`config.mk`:
```
export PLATFORM = asap7
export DESIGN_NAME = axi4_slice
export DESIGN_NICKNAME = d
export VERILOG_FILES = /design/src/rtl/axi4_slice_pkg.sv /design/src/rtl/axi4_chan_fifo.sv /design/src/rtl/axi4_slice.sv
export SDC_FILE = /design/constraint.sdc
export NUM_CORES = 1
export LEC_CHECK = 0
export BUFFER_PORTS_ARGS = -buffer_cell BUFx2_ASAP7_75t_R
export CAP_MARGIN = 40
export CORE_MARGIN = 2
export CORE_UTILIZATION = 51
export CORNER = TC
export CTS_CLUSTER_DIAMETER = 50
export DETAILED_ROUTE_END_ITERATION = 6
export GPL_TIMING_DRIVEN = 0
export PLACE_DENSITY_LB_ADDON = 0.05
export REMOVE_ABC_BUFFERS = 1
export SLEW_MARGIN = 15
export SYNTH_ARGS = -nofsm -noshare
export SYNTH_HDL_FRONTEND = slang
export SYNTH_HIERARCHICAL = 1
export SYNTH_MINIMUM_KEEP_SIZE = 0
export SYNTH_SLANG_ARGS = --single-unit
```
`constraint.sdc`:
```
# times in ps, capacitances in fF
create_clock -name aclk -period 220 [get_ports aclk]
set_input_delay 33 -clock aclk [delete_from_list [all_inputs] [get_ports aclk]]
set_output_delay 33 -clock aclk [all_outputs]
set_load 2 [all_outputs]
```
`src/rtl/axi4_slice_pkg.sv`:
```
// axi4_slice_pkg
// Shared widths and field positions for the AXI4 channel slice.
// Payload widths are computed from the per-instance parameters, so one
// design can host several AXI4 flavours side by side.
// Field offsets for AW/AR are measured from the top of the user field,
// i.e. bit (USER_W + OFF) is the LSB of that field in the packed payload.
// Optional feature macro (used by axi4_slice): AXI4_SLICE_USER_EN.

package axi4_slice_pkg;

    localparam int ARLEN_W      = 8;
    localparam int AX_SIZE_W    = 3;
    localparam int AX_BURST_W   = 2;
    localparam int AX_LOCK_W    = 1;
    localparam int AX_CACHE_W   = 4;
    localparam int AX_PROT_W    = 3;
    localparam int AX_QOS_W     = 4;
    localparam int AX_REGION_W  = 4;
    localparam int AX_FIXED_W   = 29;

    localparam int AX_REGION_OFF = 0;
    localparam int AX_QOS_OFF    = 4;
    localparam int AX_PROT_OFF   = 8;
    localparam int AX_CACHE_OFF  = 11;
    localparam int AX_LOCK_OFF   = 15;
    localparam int AX_BURST_OFF  = 16;
    localparam int AX_SIZE_OFF   = 18;
    localparam int AX_LEN_OFF    = 21;

    localparam int RESP_W = 2;

    // AW and AR share the same packing.
    function automatic int aw_w(input int id_w, input int addr_w, input int user_w);
        return id_w + addr_w + AX_FIXED_W + user_w;
    endfunction

    function automatic int w_w(input int data_w, input int user_w);
        return data_w + data_w / 8 + 1 + user_w;
    endfunction

    function automatic int b_w(input int id_w, input int user_w);
        return id_w + RESP_W + user_w;
    endfunction

    function automatic int r_w(input int id_w, input int data_w, input int user_w);
        return id_w + data_w + RESP_W + 1 + user_w;
    endfunction

endpackage

```
`src/rtl/axi4_chan_fifo.sv`:
```
// axi4_chan_fifo
// One AXI4 channel buffer. DEPTH = 0 is a pure wire-through; DEPTH >= 2
// (power of two) is a circular buffer with registered ready and a
// registered read path, so nothing on the s side reaches the m side
// combinationally.
// Ports:
//   clk_i, rst_i            clock, synchronous active-high reset
//   s_valid_i/s_ready_o/s_data_i   upstream handshake and payload
//   m_valid_o/m_ready_i/m_data_o   downstream handshake and payload
//   cnt_o                   occupancy (0 in bypass)

module axi4_chan_fifo #(
    parameter int WIDTH = 8,
    parameter int DEPTH = 2
) (
    input  logic                     clk_i,
    input  logic                     rst_i,
    input  logic                     s_valid_i,
    output logic                     s_ready_o,
    input  logic [WIDTH-1:0]         s_data_i,
    output logic                     m_valid_o,
    input  logic                     m_ready_i,
    output logic [WIDTH-1:0]         m_data_o,
    output logic [$clog2(DEPTH):0]   cnt_o
);

    generate
        if (DEPTH == 0) begin : g_bypass
            logic unused_clk_rst;
            assign unused_clk_rst = clk_i ^ rst_i;

            assign m_valid_o = s_valid_i;
            assign s_ready_o = m_ready_i;
            assign m_data_o  = s_data_i;
            assign cnt_o     = '0;
        end else begin : g_fifo
            localparam int IW = $clog2(DEPTH);
            localparam int PW = IW + 1;

            logic [PW-1:0]    wr_q, wr_d, rd_q, rd_d;
            logic             ready_q;
            logic [WIDTH-1:0] mem_q [DEPTH];
            logic             empty, full_d, push, pop;

            assign empty = (wr_q == rd_q);
            assign push  = s_valid_i & ready_q;
            assign pop   = ~empty & m_ready_i;
            assign wr_d  = wr_q + PW'(push);
            assign rd_d  = rd_q + PW'(pop);
            // Full when the pointers differ only in the wrap bit; ready is
            // registered from the next-state view so it drops the cycle after
            // the filling push and rises the cycle after the first pop.
            assign full_d = ((wr_d ^ rd_d) == {1'b1, {IW{1'b0}}});

            always_ff @(posedge clk_i) begin
                if (rst_i) begin
                    wr_q    <= '0;
                    rd_q    <= '0;
                    ready_q <= 1'b0;
                end else begin
                    wr_q    <= wr_d;
                    rd_q    <= rd_d;
                    ready_q <= ~full_d;
                end
            end

            always_ff @(posedge clk_i) begin
                if (push) begin
                    mem_q[wr_q[IW-1:0]] <= s_data_i;
                end
            end

            assign s_ready_o = ready_q;
            assign m_valid_o = ~empty;
            // Gate with empty so the payload reads 0 out of reset and between
            // bursts instead of exposing stale storage.
            assign m_data_o  = empty ? '0 : mem_q[rd_q[IW-1:0]];
            assign cnt_o     = wr_q - rd_q;
        end
    endgenerate

endmodule

```
`src/rtl/axi4_slice.sv`:
```
// axi4_slice
// Five independent AXI4 channel buffers between a master (s_ ports) and a
// slave (m_ ports). Each channel depth is a parameter: 0 = bypass,
// otherwise a registered FIFO. B and R flow from m_ to s_.
// Ports:
//   aclk, areset                         clock, synchronous active-high reset
//   s_{aw,w,ar}_valid/ready/payload      from master (in/out/in)
//   s_{b,r}_valid/ready/payload          to master   (out/in/out)
//   m_{aw,w,ar}_valid/ready/payload      to slave    (out/in/out)
//   m_{b,r}_valid/ready/payload          from slave  (in/out/in)
//   aw_cnt, w_cnt, b_cnt, ar_cnt, r_cnt  per-channel occupancy
// Optional feature macro: AXI4_SLICE_USER_EN. When undefined, the user field
// (always the LSBs of every payload) is not stored and outputs drive it 0.

module axi4_slice
    import axi4_slice_pkg::*;
#(
    parameter int ID_W     = 4,
    parameter int ADDR_W   = 32,
    parameter int DATA_W   = 64,
    parameter int USER_W   = 1,
    parameter int AW_DEPTH = 2,
    parameter int W_DEPTH  = 2,
    parameter int B_DEPTH  = 2,
    parameter int AR_DEPTH = 2,
    parameter int R_DEPTH  = 2,
    localparam int AW_W    = aw_w(ID_W, ADDR_W, USER_W),
    localparam int W_W     = w_w(DATA_W, USER_W),
    localparam int B_W     = b_w(ID_W, USER_W),
    localparam int R_W     = r_w(ID_W, DATA_W, USER_W)
) (
    input  logic                       aclk,
    input  logic                       areset,

    input  logic                       s_aw_valid,
    output logic                       s_aw_ready,
    input  logic [AW_W-1:0]            s_aw_payload,
    input  logic                       s_w_valid,
    output logic                       s_w_ready,
    input  logic [W_W-1:0]             s_w_payload,
    output logic                       s_b_valid,
    input  logic                       s_b_ready,
    output logic [B_W-1:0]             s_b_payload,
    input  logic                       s_ar_valid,
    output logic                       s_ar_ready,
    input  logic [AW_W-1:0]            s_ar_payload,
    output logic                       s_r_valid,
    input  logic                       s_r_ready,
    output logic [R_W-1:0]             s_r_payload,

    output logic                       m_aw_valid,
    input  logic                       m_aw_ready,
    output logic [AW_W-1:0]            m_aw_payload,
    output logic                       m_w_valid,
    input  logic                       m_w_ready,
    output logic [W_W-1:0]             m_w_payload,
    input  logic                       m_b_valid,
    output logic                       m_b_ready,
    input  logic [B_W-1:0]             m_b_payload,
    output logic                       m_ar_valid,
    input  logic                       m_ar_ready,
    output logic [AW_W-1:0]            m_ar_payload,
    input  logic                       m_r_valid,
    output logic                       m_r_ready,
    input  logic [R_W-1:0]             m_r_payload,

    output logic [$clog2(AW_DEPTH):0]  aw_cnt,
    output logic [$clog2(W_DEPTH):0]   w_cnt,
    output logic [$clog2(B_DEPTH):0]   b_cnt,
    output logic [$clog2(AR_DEPTH):0]  ar_cnt,
    output logic [$clog2(R_DEPTH):0]   r_cnt
);

`ifdef AXI4_SLICE_USER_EN
    localparam int STRIP = 0;
`else
    localparam int STRIP = USER_W;
`endif

    localparam int AWS = AW_W - STRIP;
    localparam int WS  = W_W - STRIP;
    localparam int BS  = B_W - STRIP;
    localparam int RS  = R_W - STRIP;

    logic [AWS-1:0] aw_in, aw_out, ar_in, ar_out;
    logic [WS-1:0]  w_in, w_out;
    logic [BS-1:0]  b_in, b_out;
    logic [RS-1:0]  r_in, r_out;

    // User sits in the LSBs, so dropping it is a right shift on the way in
    // and a left shift (zero fill) on the way out; with STRIP = 0 both are
    // plain wires.
    assign aw_in = AWS'(s_aw_payload >> STRIP);
    assign w_in  = WS'(s_w_payload >> STRIP);
    assign b_in  = BS'(m_b_payload >> STRIP);
    assign ar_in = AWS'(s_ar_payload >> STRIP);
    assign r_in  = RS'(m_r_payload >> STRIP);

    assign m_aw_payload = AW_W'(aw_out) << STRIP;
    assign m_w_payload  = W_W'(w_out) << STRIP;
    assign s_b_payload  = B_W'(b_out) << STRIP;
    assign m_ar_payload = AW_W'(ar_out) << STRIP;
    assign s_r_payload  = R_W'(r_out) << STRIP;

    axi4_chan_fifo #(.WIDTH(AWS), .DEPTH(AW_DEPTH)) u_aw (
        .clk_i(aclk), .rst_i(areset),
        .s_valid_i(s_aw_valid), .s_ready_o(s_aw_ready), .s_data_i(aw_in),
        .m_valid_o(m_aw_valid), .m_ready_i(m_aw_ready), .m_data_o(aw_out),
        .cnt_o(aw_cnt)
    );

    axi4_chan_fifo #(.WIDTH(WS), .DEPTH(W_DEPTH)) u_w (
        .clk_i(aclk), .rst_i(areset),
        .s_valid_i(s_w_valid), .s_ready_o(s_w_ready), .s_data_i(w_in),
        .m_valid_o(m_w_valid), .m_ready_i(m_w_ready), .m_data_o(w_out),
        .cnt_o(w_cnt)
    );

    axi4_chan_fifo #(.WIDTH(BS), .DEPTH(B_DEPTH)) u_b (
        .clk_i(aclk), .rst_i(areset),
        .s_valid_i(m_b_valid), .s_ready_o(m_b_ready), .s_data_i(b_in),
        .m_valid_o(s_b_valid), .m_ready_i(s_b_ready), .m_data_o(b_out),
        .cnt_o(b_cnt)
    );

    axi4_chan_fifo #(.WIDTH(AWS), .DEPTH(AR_DEPTH)) u_ar (
        .clk_i(aclk), .rst_i(areset),
        .s_valid_i(s_ar_valid), .s_ready_o(s_ar_ready), .s_data_i(ar_in),
        .m_valid_o(m_ar_valid), .m_ready_i(m_ar_ready), .m_data_o(ar_out),
        .cnt_o(ar_cnt)
    );

    axi4_chan_fifo #(.WIDTH(RS), .DEPTH(R_DEPTH)) u_r (
        .clk_i(aclk), .rst_i(areset),
        .s_valid_i(m_r_valid), .s_ready_o(m_r_ready), .s_data_i(r_in),
        .m_valid_o(s_r_valid), .m_ready_i(s_r_ready), .m_data_o(r_out),
        .cnt_o(r_cnt)
    );

endmodule
```
==> out/qor.txt, run 1 <==
Status = finished, violations left
Failing checks = setup timing
Post-DP HPWL = 7310 µm
Vias per inst = 7.01
Static leakage = 654 nW
Min-Delay Path Class = primary input to register
CTS tree = built
Clock Path Buffers = 3
Async SR Flop Fraction = 0%
Register area share after synthesis = 45.4%
DIE HEIGHT = 31.2 µm
Final worst slack = -166 ps
Aggregate global-route resource usage = 14.4%
M3 GRT Util = 30.7%
WL/cell = 2.61 µm
Final Instance Area = 578 µm²
Clk sinks = 585
Switching share of power = 30.7%
Initial DRT Pass Iterations = 5
Int Power = 10.7 mW
Final Critical Period = 386 ps
TritonCTS buffer count = 34
Initial core utilization = 52.0%
Core ar. = 723 µm²
Port Buffer Count = 591
Switch Pwr = 4.75 mW
Path depth of the worst reg2reg path = 13
Worst Path Required = 187 ps
Share of cells above drive strength 1 = 55.4%
Data arrival time of the critical path = 353 ps
Worst Clk Skew = 9.38 ps
DRC viols = 0
Crit path capture type = output port
Slew Viols, Final = 0
Max Cap Viol = 0
YS warnings = 37
Crit path to = m_ar_payload[2]
Most frequent cells in the layout = BUFx2 (1185), DFFHQNx1 (576), AO21x1 (566), BUFx6f (365), NOR2x1 (314)
Initial DRC count = 843
Max FO, Critical Path = 8
Pwr dens = 26800 mW/mm²
Seq pwr share = 43.0%
Final #Nets = 4882
Peak Freq = 2.59 GHz
Clock transition at path regs = 19 ps
Mapped cell area = 376 µm²
Die footprint = 970 µm²
Clock share of power = 16.2%
Pwr Total = 15.5 mW
Most common cell after layout, fill and taps aside = BUFx2
DIE WIDTH = 31.2 µm
Routed Antenna Nets = 0
Gate power share = 40.8%
Worst-Skew Late Latency = 93 ps
RSZ-0062 raised after global routing = yes
Total gr overflow = 0
Worst r2r dst = u_ar/g_fifo.mem_q[1][5]$_DFFE_PP_
Antenna Cells = 0
H-Tree Depth = 2
Mean area per synthesized cell = 0.128 µm²
Routed wire length = 12700 µm
First-pass GRT wire length = 18000 µm
Worst setup startpoint = u_ar/g_fifo.rd_q[0]$_SDFF_PP0_
Worst r2r src = u_ar/g_fifo.wr_q[0]$_SDFF_PP0_
Yosys reg bits = 585
Max transition margin = 60.1%
Syn-to-layout area delta = 53.8%
Final Hold Fails = 0
Final core utilization = 80.0%
Grt peak-use layer = M3
Critical path type = register to output port
Post-synth cell types = 34
Final period utilization = 175%
GR Util M4 = 5.95%
Post-DP Area = 423 µm²
Vias in the first global route = 32100
Io pins = 602
Setup violators final = 834
CP Launch Type = register
GP Congestion = 0.566
Main synth FF type = DFFHQNx1
Flop2flop setup slack = -88 ps
M2 Use GR = 29.0%
Site Rows = 99
Via count = 34000
CTS root buf = BUFx8
Slew @ Worst Pin = 128 ps
Pin count of the biggest net entering global routing = 30
VDD IR max = 22900 µV
Post-Syn Instances = 2934
## timing repair
| item | CTS | global route |
|---|---|---|
| setup endpoints to repair | 826 | 857 |
| cloned | 85 | 16 |
| setup buffers | 157 | 47 |
| hold endpoints to repair | 572 | 63 |
| pin swaps | 113 | 100 |
| hold buffers | 791 | 71 |
| gates resized for setup | 919 | 114 |
## worst max-delay path, stage by stage, from the launching register on
cell and delay [ps]:
DFFHQNx3 74, BUFx6f 23, XNOR2x2 32, NAND2x2 13
BUFx12f 26, BUFx4f 24, OA211x2 37, BUFx2 24
## synthesized netlist by cell type, drive strengths merged, types with 4 or more instances
library cell  instances  area (µm²)
NAND3                 9        1.44
AO221                 4       0.627
OR3                  10       0.889
INV                 319        14.3
AOI21                 5       0.583
XOR2                  5       0.846
NOR2                361        31.6
OA211               285        33.2
AND3                 15        1.56
XNOR2                19        3.16
BUF                 222        20.9
OAI21                 4       0.467
AO21                566        49.5
NAND2               286        25.0
DFFHQN              585         171
OR4                   9       0.919
AND2                225        19.7
## sequential cells by signal, indices dropped and copies added, names as in the netlist, 2 cells and up
register	count
u_w/g_fifo.mem_q	146
u_r/g_fifo.mem_q	142
u_ar/g_fifo.mem_q	130
u_aw/g_fifo.mem_q	130
u_b/g_fifo.mem_q	12
u_ar/g_fifo.rd_q	2
u_ar/g_fifo.wr_q	2
u_aw/g_fifo.rd_q	2
u_aw/g_fifo.wr_q	2
u_b/g_fifo.rd_q	2
u_b/g_fifo.wr_q	2
u_r/g_fifo.rd_q	2
u_r/g_fifo.wr_q	2
u_w/g_fifo.rd_q	2
u_w/g_fifo.wr_q	2
## logic make-up after synthesis
family,synth area share (%)
AND/OR/NAND/NOR,21.6
XOR/XNOR,1.07
AO/OA/AOI/OAI,22.6
other,0.0116
buffers and inverters,9.35
flip-flops,45.4
## routing by layer
layer	routed length, µm	vias to the layer above
M7	0	-
M6	5	0
M5	708	7
M4	1520	464
M3	6310	2610
M2	4140	18200
M1	-	12800
## power by group through the flow
stage | clock [mW] | sequential (mW) | combinational, mW
2_1_floorplan | 0 | 6.59 | 3.43
5_1_grt | 2.60 | 6.72 | 6.54
6_report | 2.51 | 6.66 | 6.32
3_3_place_gp | 0 | 6.64 | 4.36
3_5_place_dp | 0 | 6.68 | 4.50
4_1_cts | 2.50 | 6.63 | 6.06
## how the worst min path moves through the flow
stage                           from                                  to  slack (ps)  cells after the start
global placement    s_aw_payload[31]  u_aw/g_fifo.mem_q[1][30]$_DFFE_PP_          59                      2
floorplan                     areset       u_b/g_fifo.wr_q[0]$_SDFF_PP0_          28                      1
CTS                        m_w_ready       u_w/g_fifo.rd_q[0]$_SDFF_PP0_         -23                      3
finish                     s_w_valid       u_w/g_fifo.wr_q[0]$_SDFF_PP0_           6                      4
detailed placement   s_w_payload[20]   u_w/g_fifo.mem_q[1][19]$_DFFE_PP_          59                      2
global route               s_w_valid       u_w/g_fifo.wr_q[0]$_SDFF_PP0_        0.09                      4
## final cells by class
class	instances	area, µm²
inverters	319	15.0
repair buffers	1821	192
tie cells	5	0.219
clock inverters	7	0.569
repair inverters	8	0.977
flip-flops and latches	585	171
well taps	248	7.23
clock buffers	52	14.2
multi-input cells	1811	177
fillers	2872	145
## stage by stage
stage	hold WS [ps]	setup TNS [ps]	setup slack, ps	instances
floorplan	27.7	-209946	-533	2716
global placement	59.1	-294564	-643	3555
detailed placement	59.5	-66833	-203	3654
CTS	-22.7	-59704	-163	4742
global route	0.0936	-69239	-179	4856
finish	6.06	-63335	-166	4856
Note: power is estimated with default switching activity, not from simulation.
==> run 2, diff against run 1 <==
--- a/config.mk
+++ b/config.mk
@@ -5,6 +5,7 @@
 export SDC_FILE = /design/constraint.sdc
 export NUM_CORES = 1
 export LEC_CHECK = 0
+export ABC_AREA = 1
 export BUFFER_PORTS_ARGS = -buffer_cell BUFx2_ASAP7_75t_R
 export CAP_MARGIN = 40
 export CORE_MARGIN = 2
==> run 2 against run 1 <==
Against the previous run: the flow still finishes with violations (setup timing); largest cell class is now multi-input combinational cells; critical endpoint is now s_r_payload[11]; utilization is 2.4 points higher; area after synthesis increased by 1.9%; combinational power rose by 29%.
==> out/qor.txt, run 2 <==
Main synth FF type = DFFHQNx1
Startpoint of the worst hold path = s_r_ready
Yosys top cell by area = DFFHQNx1
VDD IR max = 23200 µV
Max transition margin = 63.7%
Max incr delay on CP = 75 ps
Initial core utilization = 51.9%
Vias per inst = 6.94
Most common cell after layout, fill and taps aside = BUFx2
Peak Freq = 2.50 GHz
Adder-Cell Fraction of Synth Area = 0%
Mapped cell area = 383 µm²
CTS tree = built
Antenna Cells = 0
Register area share after synthesis = 44.5%
Routed wire length = 13000 µm
Pin count of the biggest net entering global routing = 28
First-pass GRT wire length = 18400 µm
Vias in the first global route = 32200
Area share of the largest cell type after synthesis = 44.5%
CTS root buf = BUFx8
Slew Viols, Final = 0
Sequential cell area = 171 µm²
Filler cells = 2779
Setup violators final = 795
Largest family of logic cells by synthesized area = simple AND/OR/NAND/NOR gates
Placed instance count = 3676
Post-synth cell types = 23
Post-Syn Instances = 2944
Worst path cell trace = BUFx16f -> BUFx12f -> BUFx12f -> INVx11 -> BUFx24 -> BUFx16f -> NOR2x2 -> OA21x2 -> BUFx6f
Final worst slack = -180 ps
Crit path to = s_r_payload[11]
Worst path depth = 9
Clk sinks = 585
Data arrival time of the critical path = 367 ps
Flop2flop setup slack = -103 ps
Io pins = 602
Post-synthesis simple-gate area fraction = 27.3%
Final std cells w/o fill = 4930
TritonCTS buffer count = 34
Total gr overflow = 0
Worst Path Required = 187 ps
Min-Delay Path Class = primary input to register
Static leakage = 672 nW
Slew @ Worst Pin = 116 ps
Initial DRT Pass Iterations = 5
Multi-input logic area = 206 µm²
Initial DRC count = 536
YS warnings = 37
Top post-synthesis cells by area = DFFHQNx1 (45%), NOR2x1 (26%), AO21x1 (13%)
Share of cells above drive strength 1 = 53.8%
Max stage delay cell, worst path = DFFHQNx3
Final Critical Period = 400 ps
H-Tree Depth = 2
Pwr dens = 28700 mW/mm²
CP Launch Type = register
Clock Path Buffers = 3
Core ar. = 738 µm²
Worst Clk Skew = 7.93 ps
Mean area per synthesized cell = 0.130 µm²
Post-DP HPWL = 7300 µm
WL/cell = 2.63 µm
Path depth of the worst reg2reg path = 10
Number of flip-flops in the largest register = 146
Post-synthesis compound-gate area fraction = 21.3%
Xor/xnor share of the synthesized area = 1.86%
Max FO, Critical Path = 8
Final #Nets = 4951
Syn-to-layout area delta = 58.6%
Async SR Flop Fraction = 0%
Port Buffer Count = 591
Worst-Skew Late Latency = 93 ps
Aggregate global-route resource usage = 14.5%
DIE WIDTH = 31.4 µm
Worst r2r dst = u_aw/s_ready_o$_SDFF_PP0_
Yosys reg bits = 585
Max Cap Viol = 0
Critical path type = register to output port
Via count = 34200
Final period utilization = 182%
Top delay family on crit path = buffers and inverters
Worst r2r src = u_aw/g_fifo.rd_q[0]$_SDFF_PP0_
Crit path capture type = output port
Die footprint = 987 µm²
Synth cell count leaders = NOR2x1 (1147), DFFHQNx1 (585), AO21x1 (560)
Count leader, synth = NOR2x1
DRC viols = 0
Routed Antenna Nets = 0
DIE HEIGHT = 31.4 µm
Final Hold Fails = 0
Most frequent cells in the layout = BUFx2 (1177), NOR2x1 (947), DFFHQNx1 (574), AO21x1 (560), BUFx6f (407)
Clock transition at path regs = 17 ps
Worst setup startpoint = u_r/g_fifo.rd_q[0]$_SDFF_PP0_
Site Rows = 100
Failing checks = setup timing
GP Congestion = 0.562
Status = finished, violations left
Bufs and invs on worst path = 7
RSZ-0062 raised after global routing = yes
Pwr Total = 17.4 mW
-- run 2: worst min path at each step --
stage | cells past startpoint | end
global route | 5 | u_ar/g_fifo.rd_q[1]$_SDFF_PP0_
CTS | 2 | u_ar/g_fifo.mem_q[1][19]$_DFFE_PP_
finish | 6 | u_r/g_fifo.rd_q[1]$_SDFF_PP0_
floorplan | 1 | u_ar/s_ready_o$_SDFF_PP0_
global placement | 2 | u_w/g_fifo.mem_q[0][55]$_DFFE_PP_
detailed placement | 2 | u_ar/g_fifo.mem_q[0][32]$_DFFE_PP_
-- run 2: timing repair --
action / 4_1_cts / 5_1_grt
pin swaps: 87 / 54
resized for setup: 1031 / 184
endpoints found under the hold margin: 583 / 82
cloned: 93 / 17
setup endpoints to repair: 768 / 824
hold buffers: 804 / 67
setup buffers: 193 / 39
-- run 2: power breakdown --
| part | switching (mW) | internal (mW) | total, mW |
|---|---|---|---|
| sequential | 1.32 | 5.48 | 6.79 |
| combinational | 3.30 | 4.84 | 8.15 |
| clock | 1.13 | 1.36 | 2.49 |
| total | 5.75 | 11.7 | 17.4 |
-- run 2: routing by layer --
metal	track usage, %	routed length (µm)
M7	0	0
M6	0	0
M5	5.31	729
M4	6.02	1520
M3	30.2	6430
M2	29.3	4310
-- run 2: kinds of logic (layout without fill, tap and decap cells) --
group,after synthesis,after routing
AO/OA/AOI/OAI,876,876
XOR/XNOR,44,44
buffers and inverters,258,1981
flip-flops,585,585
other,1,5
AND/OR/NAND/NOR,1180,1188
-- run 2: area by class of cell --
type                    count  area share, %
tie cells                   5         0.0360
clock inverters             3         0.0456
flip-flops and latches    585           28.1
repair buffers           1882           33.8
inverters                  35          0.429
clock buffers              58           2.36
repair inverters            3         0.0624
multi-input cells        2108           34.0
well taps                 251           1.20
-- run 2: worst min-delay path: stages --
cell,delay (ps)
BUFx2,15
BUFx2,18
INVx1,8
AOI21x1,11
NAND3x1,12
AND3x1,17
-- run 2: per-stage QoR --
stage	hold slack, ps	setup WS, ps	util, %	cell area [µm²]	setup TNS [ps]
floorplan	27.7	-855	-	366	-390825
global placement	59.3	-1206	56.4	416	-525807
detailed placement	59.6	-189	59.5	439	-59595
CTS	-40.8	-185	80.0	590	-55882
global route	2.40	-195	82.4	608	-66897
finish	6.16	-180	82.4	608	-59962
==> run 3, diff against run 2 <==
--- a/config.mk
+++ b/config.mk
@@ -9,7 +9,7 @@
 export BUFFER_PORTS_ARGS = -buffer_cell BUFx2_ASAP7_75t_R
 export CAP_MARGIN = 40
 export CORE_MARGIN = 2
-export CORE_UTILIZATION = 51
+export CORE_UTILIZATION = 56
 export CORNER = TC
 export CTS_CLUSTER_DIAMETER = 50
 export DETAILED_ROUTE_END_ITERATION = 6
==> constraint.sdc (replaced) <==
# times in ps, capacitances in fF
create_clock -name aclk -period 395 [get_ports aclk]
set_input_delay 59.25 -clock aclk [delete_from_list [all_inputs] [get_ports aclk]]
set_output_delay 59.25 -clock aclk [all_outputs]
set_load 2 [all_outputs]
==> run 3 against run 2 <==
Against the previous run: the flow still finishes with violations (setup timing); clock skew grew 3.8 ps; first-iteration DRC count grew 10%; non-clock buffer count fell by 519; critical path type unchanged; via count decreased by 14%.
==> out/qor.txt, run 3 (synthesis gave the netlist of run 2 again) <==
TritonCTS buffer count = 31
Crit path capture type = output port
Worst Clk Skew = 11.7 ps
Status = finished, violations left
Placed instance count = 3661
First-pass GRT wire length = 15200 µm
Routed wire length = 10400 µm
Data arrival time of the critical path = 362 ps
Max transition margin = 61.0%
Core ar. = 676 µm²
Pwr Total = 8.84 mW
Clock transition at path regs = 19 ps
Final #Nets = 4425
Worst Hold Path Cells = 4
Most frequent cells in the layout = NOR2x1 (1145), BUFx2 (888), DFFHQNx1 (580), AO21x1 (560), BUFx6f (352)
WL/cell = 2.37 µm
Total gr overflow = 0
RSZ-0062 raised after global routing = yes
Worst r2r src = u_r/g_fifo.wr_q[0]$_SDFF_PP0_
Site Rows = 96
DRC viols = 0
Peak Freq = 2.37 GHz
Static leakage = 533 nW
Max FO, Critical Path = 8
Pin count of the biggest net entering global routing = 36
Max Cap Viol = 0
Io pins = 602
Clock Path Buffers = 3
CTS tree = built
Initial DRT Pass Iterations = 6
Startpoint of the worst hold path = m_ar_ready
Slew Viols, Final = 0
Vias per inst = 6.73
Hold EP = u_ar/g_fifo.rd_q[1]$_SDFF_PP0_
Worst-Skew Late Latency = 103 ps
Final Critical Period = 421 ps
Most common cell after layout, fill and taps aside = NOR2x1
Vias in the first global route = 28500
Antenna Cells = 0
Post-DP HPWL = 7220 µm
Path depth of the worst reg2reg path = 8
Via count = 29500
DIE HEIGHT = 30.2 µm
Filler cells = 2995
Aggregate global-route resource usage = 12.9%
Initial DRC count = 590
Final worst slack = -26.3 ps
Final Hold Fails = 0
DIE WIDTH = 30.2 µm
VDD IR max = 6470 µV
Final std cells w/o fill = 4391
Worst Path Required = 336 ps
Number of flip-flops in the largest register = 146
Port Buffer Count = 591
Flop2flop setup slack = 47 ps
Critical path type = register to output port
Setup TNS = -4844 ps
Slew @ Worst Pin = 125 ps
Syn-to-layout area delta = 37.6%
Die footprint = 910 µm²
Failing checks = setup timing
Post-DP Area = 437 µm²
CTS root buf = BUFx8
Final Instance Area = 527 µm²
H-Tree Depth = 1
Clk sinks = 585
CP Launch Type = register
Share of cells above drive strength 1 = 42.8%
Pwr dens = 16800 mW/mm²
GP Congestion = 0.567
Setup violators final = 277
Initial core utilization = 56.7%
Worst r2r dst = u_r/g_fifo.mem_q[0][61]$_DFFE_PP_
Min-Delay Path Class = primary input to register
Routed Antenna Nets = 0
Final period utilization = 107%
==> run 3: changes by cell type in the layout (fill, tap and decap cells not counted), sizes merged <==
cell,before,now
NAND2,17,15
INV,40,44
BUF,1940,1409
==> run 3: what timing repair did <==
| action | CTS | global route |
|---|---|---|
| gates cloned | 30 | 7 |
| pin swaps | 12 | 3 |
| setup endpoints to repair | 286 | 284 |
| hold endpoints to repair | 564 | 1 |
| hold buffers | 564 | 1 |
| resized for setup | 506 | 144 |
| setup buffers | 53 | 26 |
==> run 3: per-layer routing <==
layer,vias to the layer above,share of wire (%),track usage (%),wire length [µm]
M1,11900,-,-,-
M2,15500,34,26.5,3570
M3,1753,49,27.2,5090
M4,400,11,5.31,1180
M5,4,5.3,3.79,547
M6,0,0.087,0.107,9
M7,-,0,0,0
==> run 3: layout make-up <==
type | count | area [µm²] | share of cell area, %
Clock buffer | 46 | 12.5 | 2.37
Sequential cell | 585 | 171 | 32.4
Timing Repair inverter | 1 | 0.117 | 0.0221
Timing Repair Buffer | 1363 | 139 | 26.4
Inverter | 35 | 2.33 | 0.442
Clock inverter | 9 | 0.831 | 0.158
Tap cell | 241 | 7.03 | 1.33
Multi-Input combinational cell | 2106 | 194 | 36.9
Tie cell | 5 | 0.219 | 0.0415
==> run 3: how the worst max path moves through the flow <==
stage / startpoint / slack, ps / depth (start not counted) / to
2_1_floorplan: u_w/g_fifo.rd_q[0]$_SDFF_PP0_ / -680 / 3 / u_w/g_fifo.rd_q[1]$_SDFF_PP0_
3_3_place_gp: u_w/g_fifo.rd_q[0]$_SDFF_PP0_ / -1007 / 3 / u_w/g_fifo.rd_q[1]$_SDFF_PP0_
3_5_place_dp: u_aw/g_fifo.rd_q[0]$_SDFF_PP0_ / -50 / 5 / m_aw_payload[46]
4_1_cts: u_w/g_fifo.rd_q[0]$_SDFF_PP0_ / -28 / 8 / m_w_payload[41]
5_1_grt: u_r/g_fifo.rd_q[0]$_SDFF_PP0_ / -38 / 6 / s_r_payload[65]
6_report: u_r/g_fifo.rd_q[0]$_SDFF_PP0_ / -26 / 7 / s_r_payload[64]
==> run 3: report_power, final <==
part	internal (mW)	switching (mW)	leakage, nW	total (mW)
combinational	2.25	1.62	377	3.87
sequential	3.04	0.632	135	3.68
clock	0.678	0.615	20.4	1.29
==> run 3: stage by stage <==
step                setup WS [ps]  hold WS [ps]  utilization [%]
global route                -37.8          2.06             78.0
global placement            -1007          72.7             61.5
CTS                         -28.1         0.255             76.7
finish                      -26.3          6.23             78.0
detailed placement          -49.9          71.5             64.7
floorplan                    -680          54.0                -
==> run 3: critical path, stage by stage, from the launching register on <==
cell and delay [ps]:
DFFHQNx3 78, BUFx16f 30, XNOR2x2 32, NAND2x2 23, BUFx16f 29, BUFx12f 19, OA21x2 25, BUFx6f 18
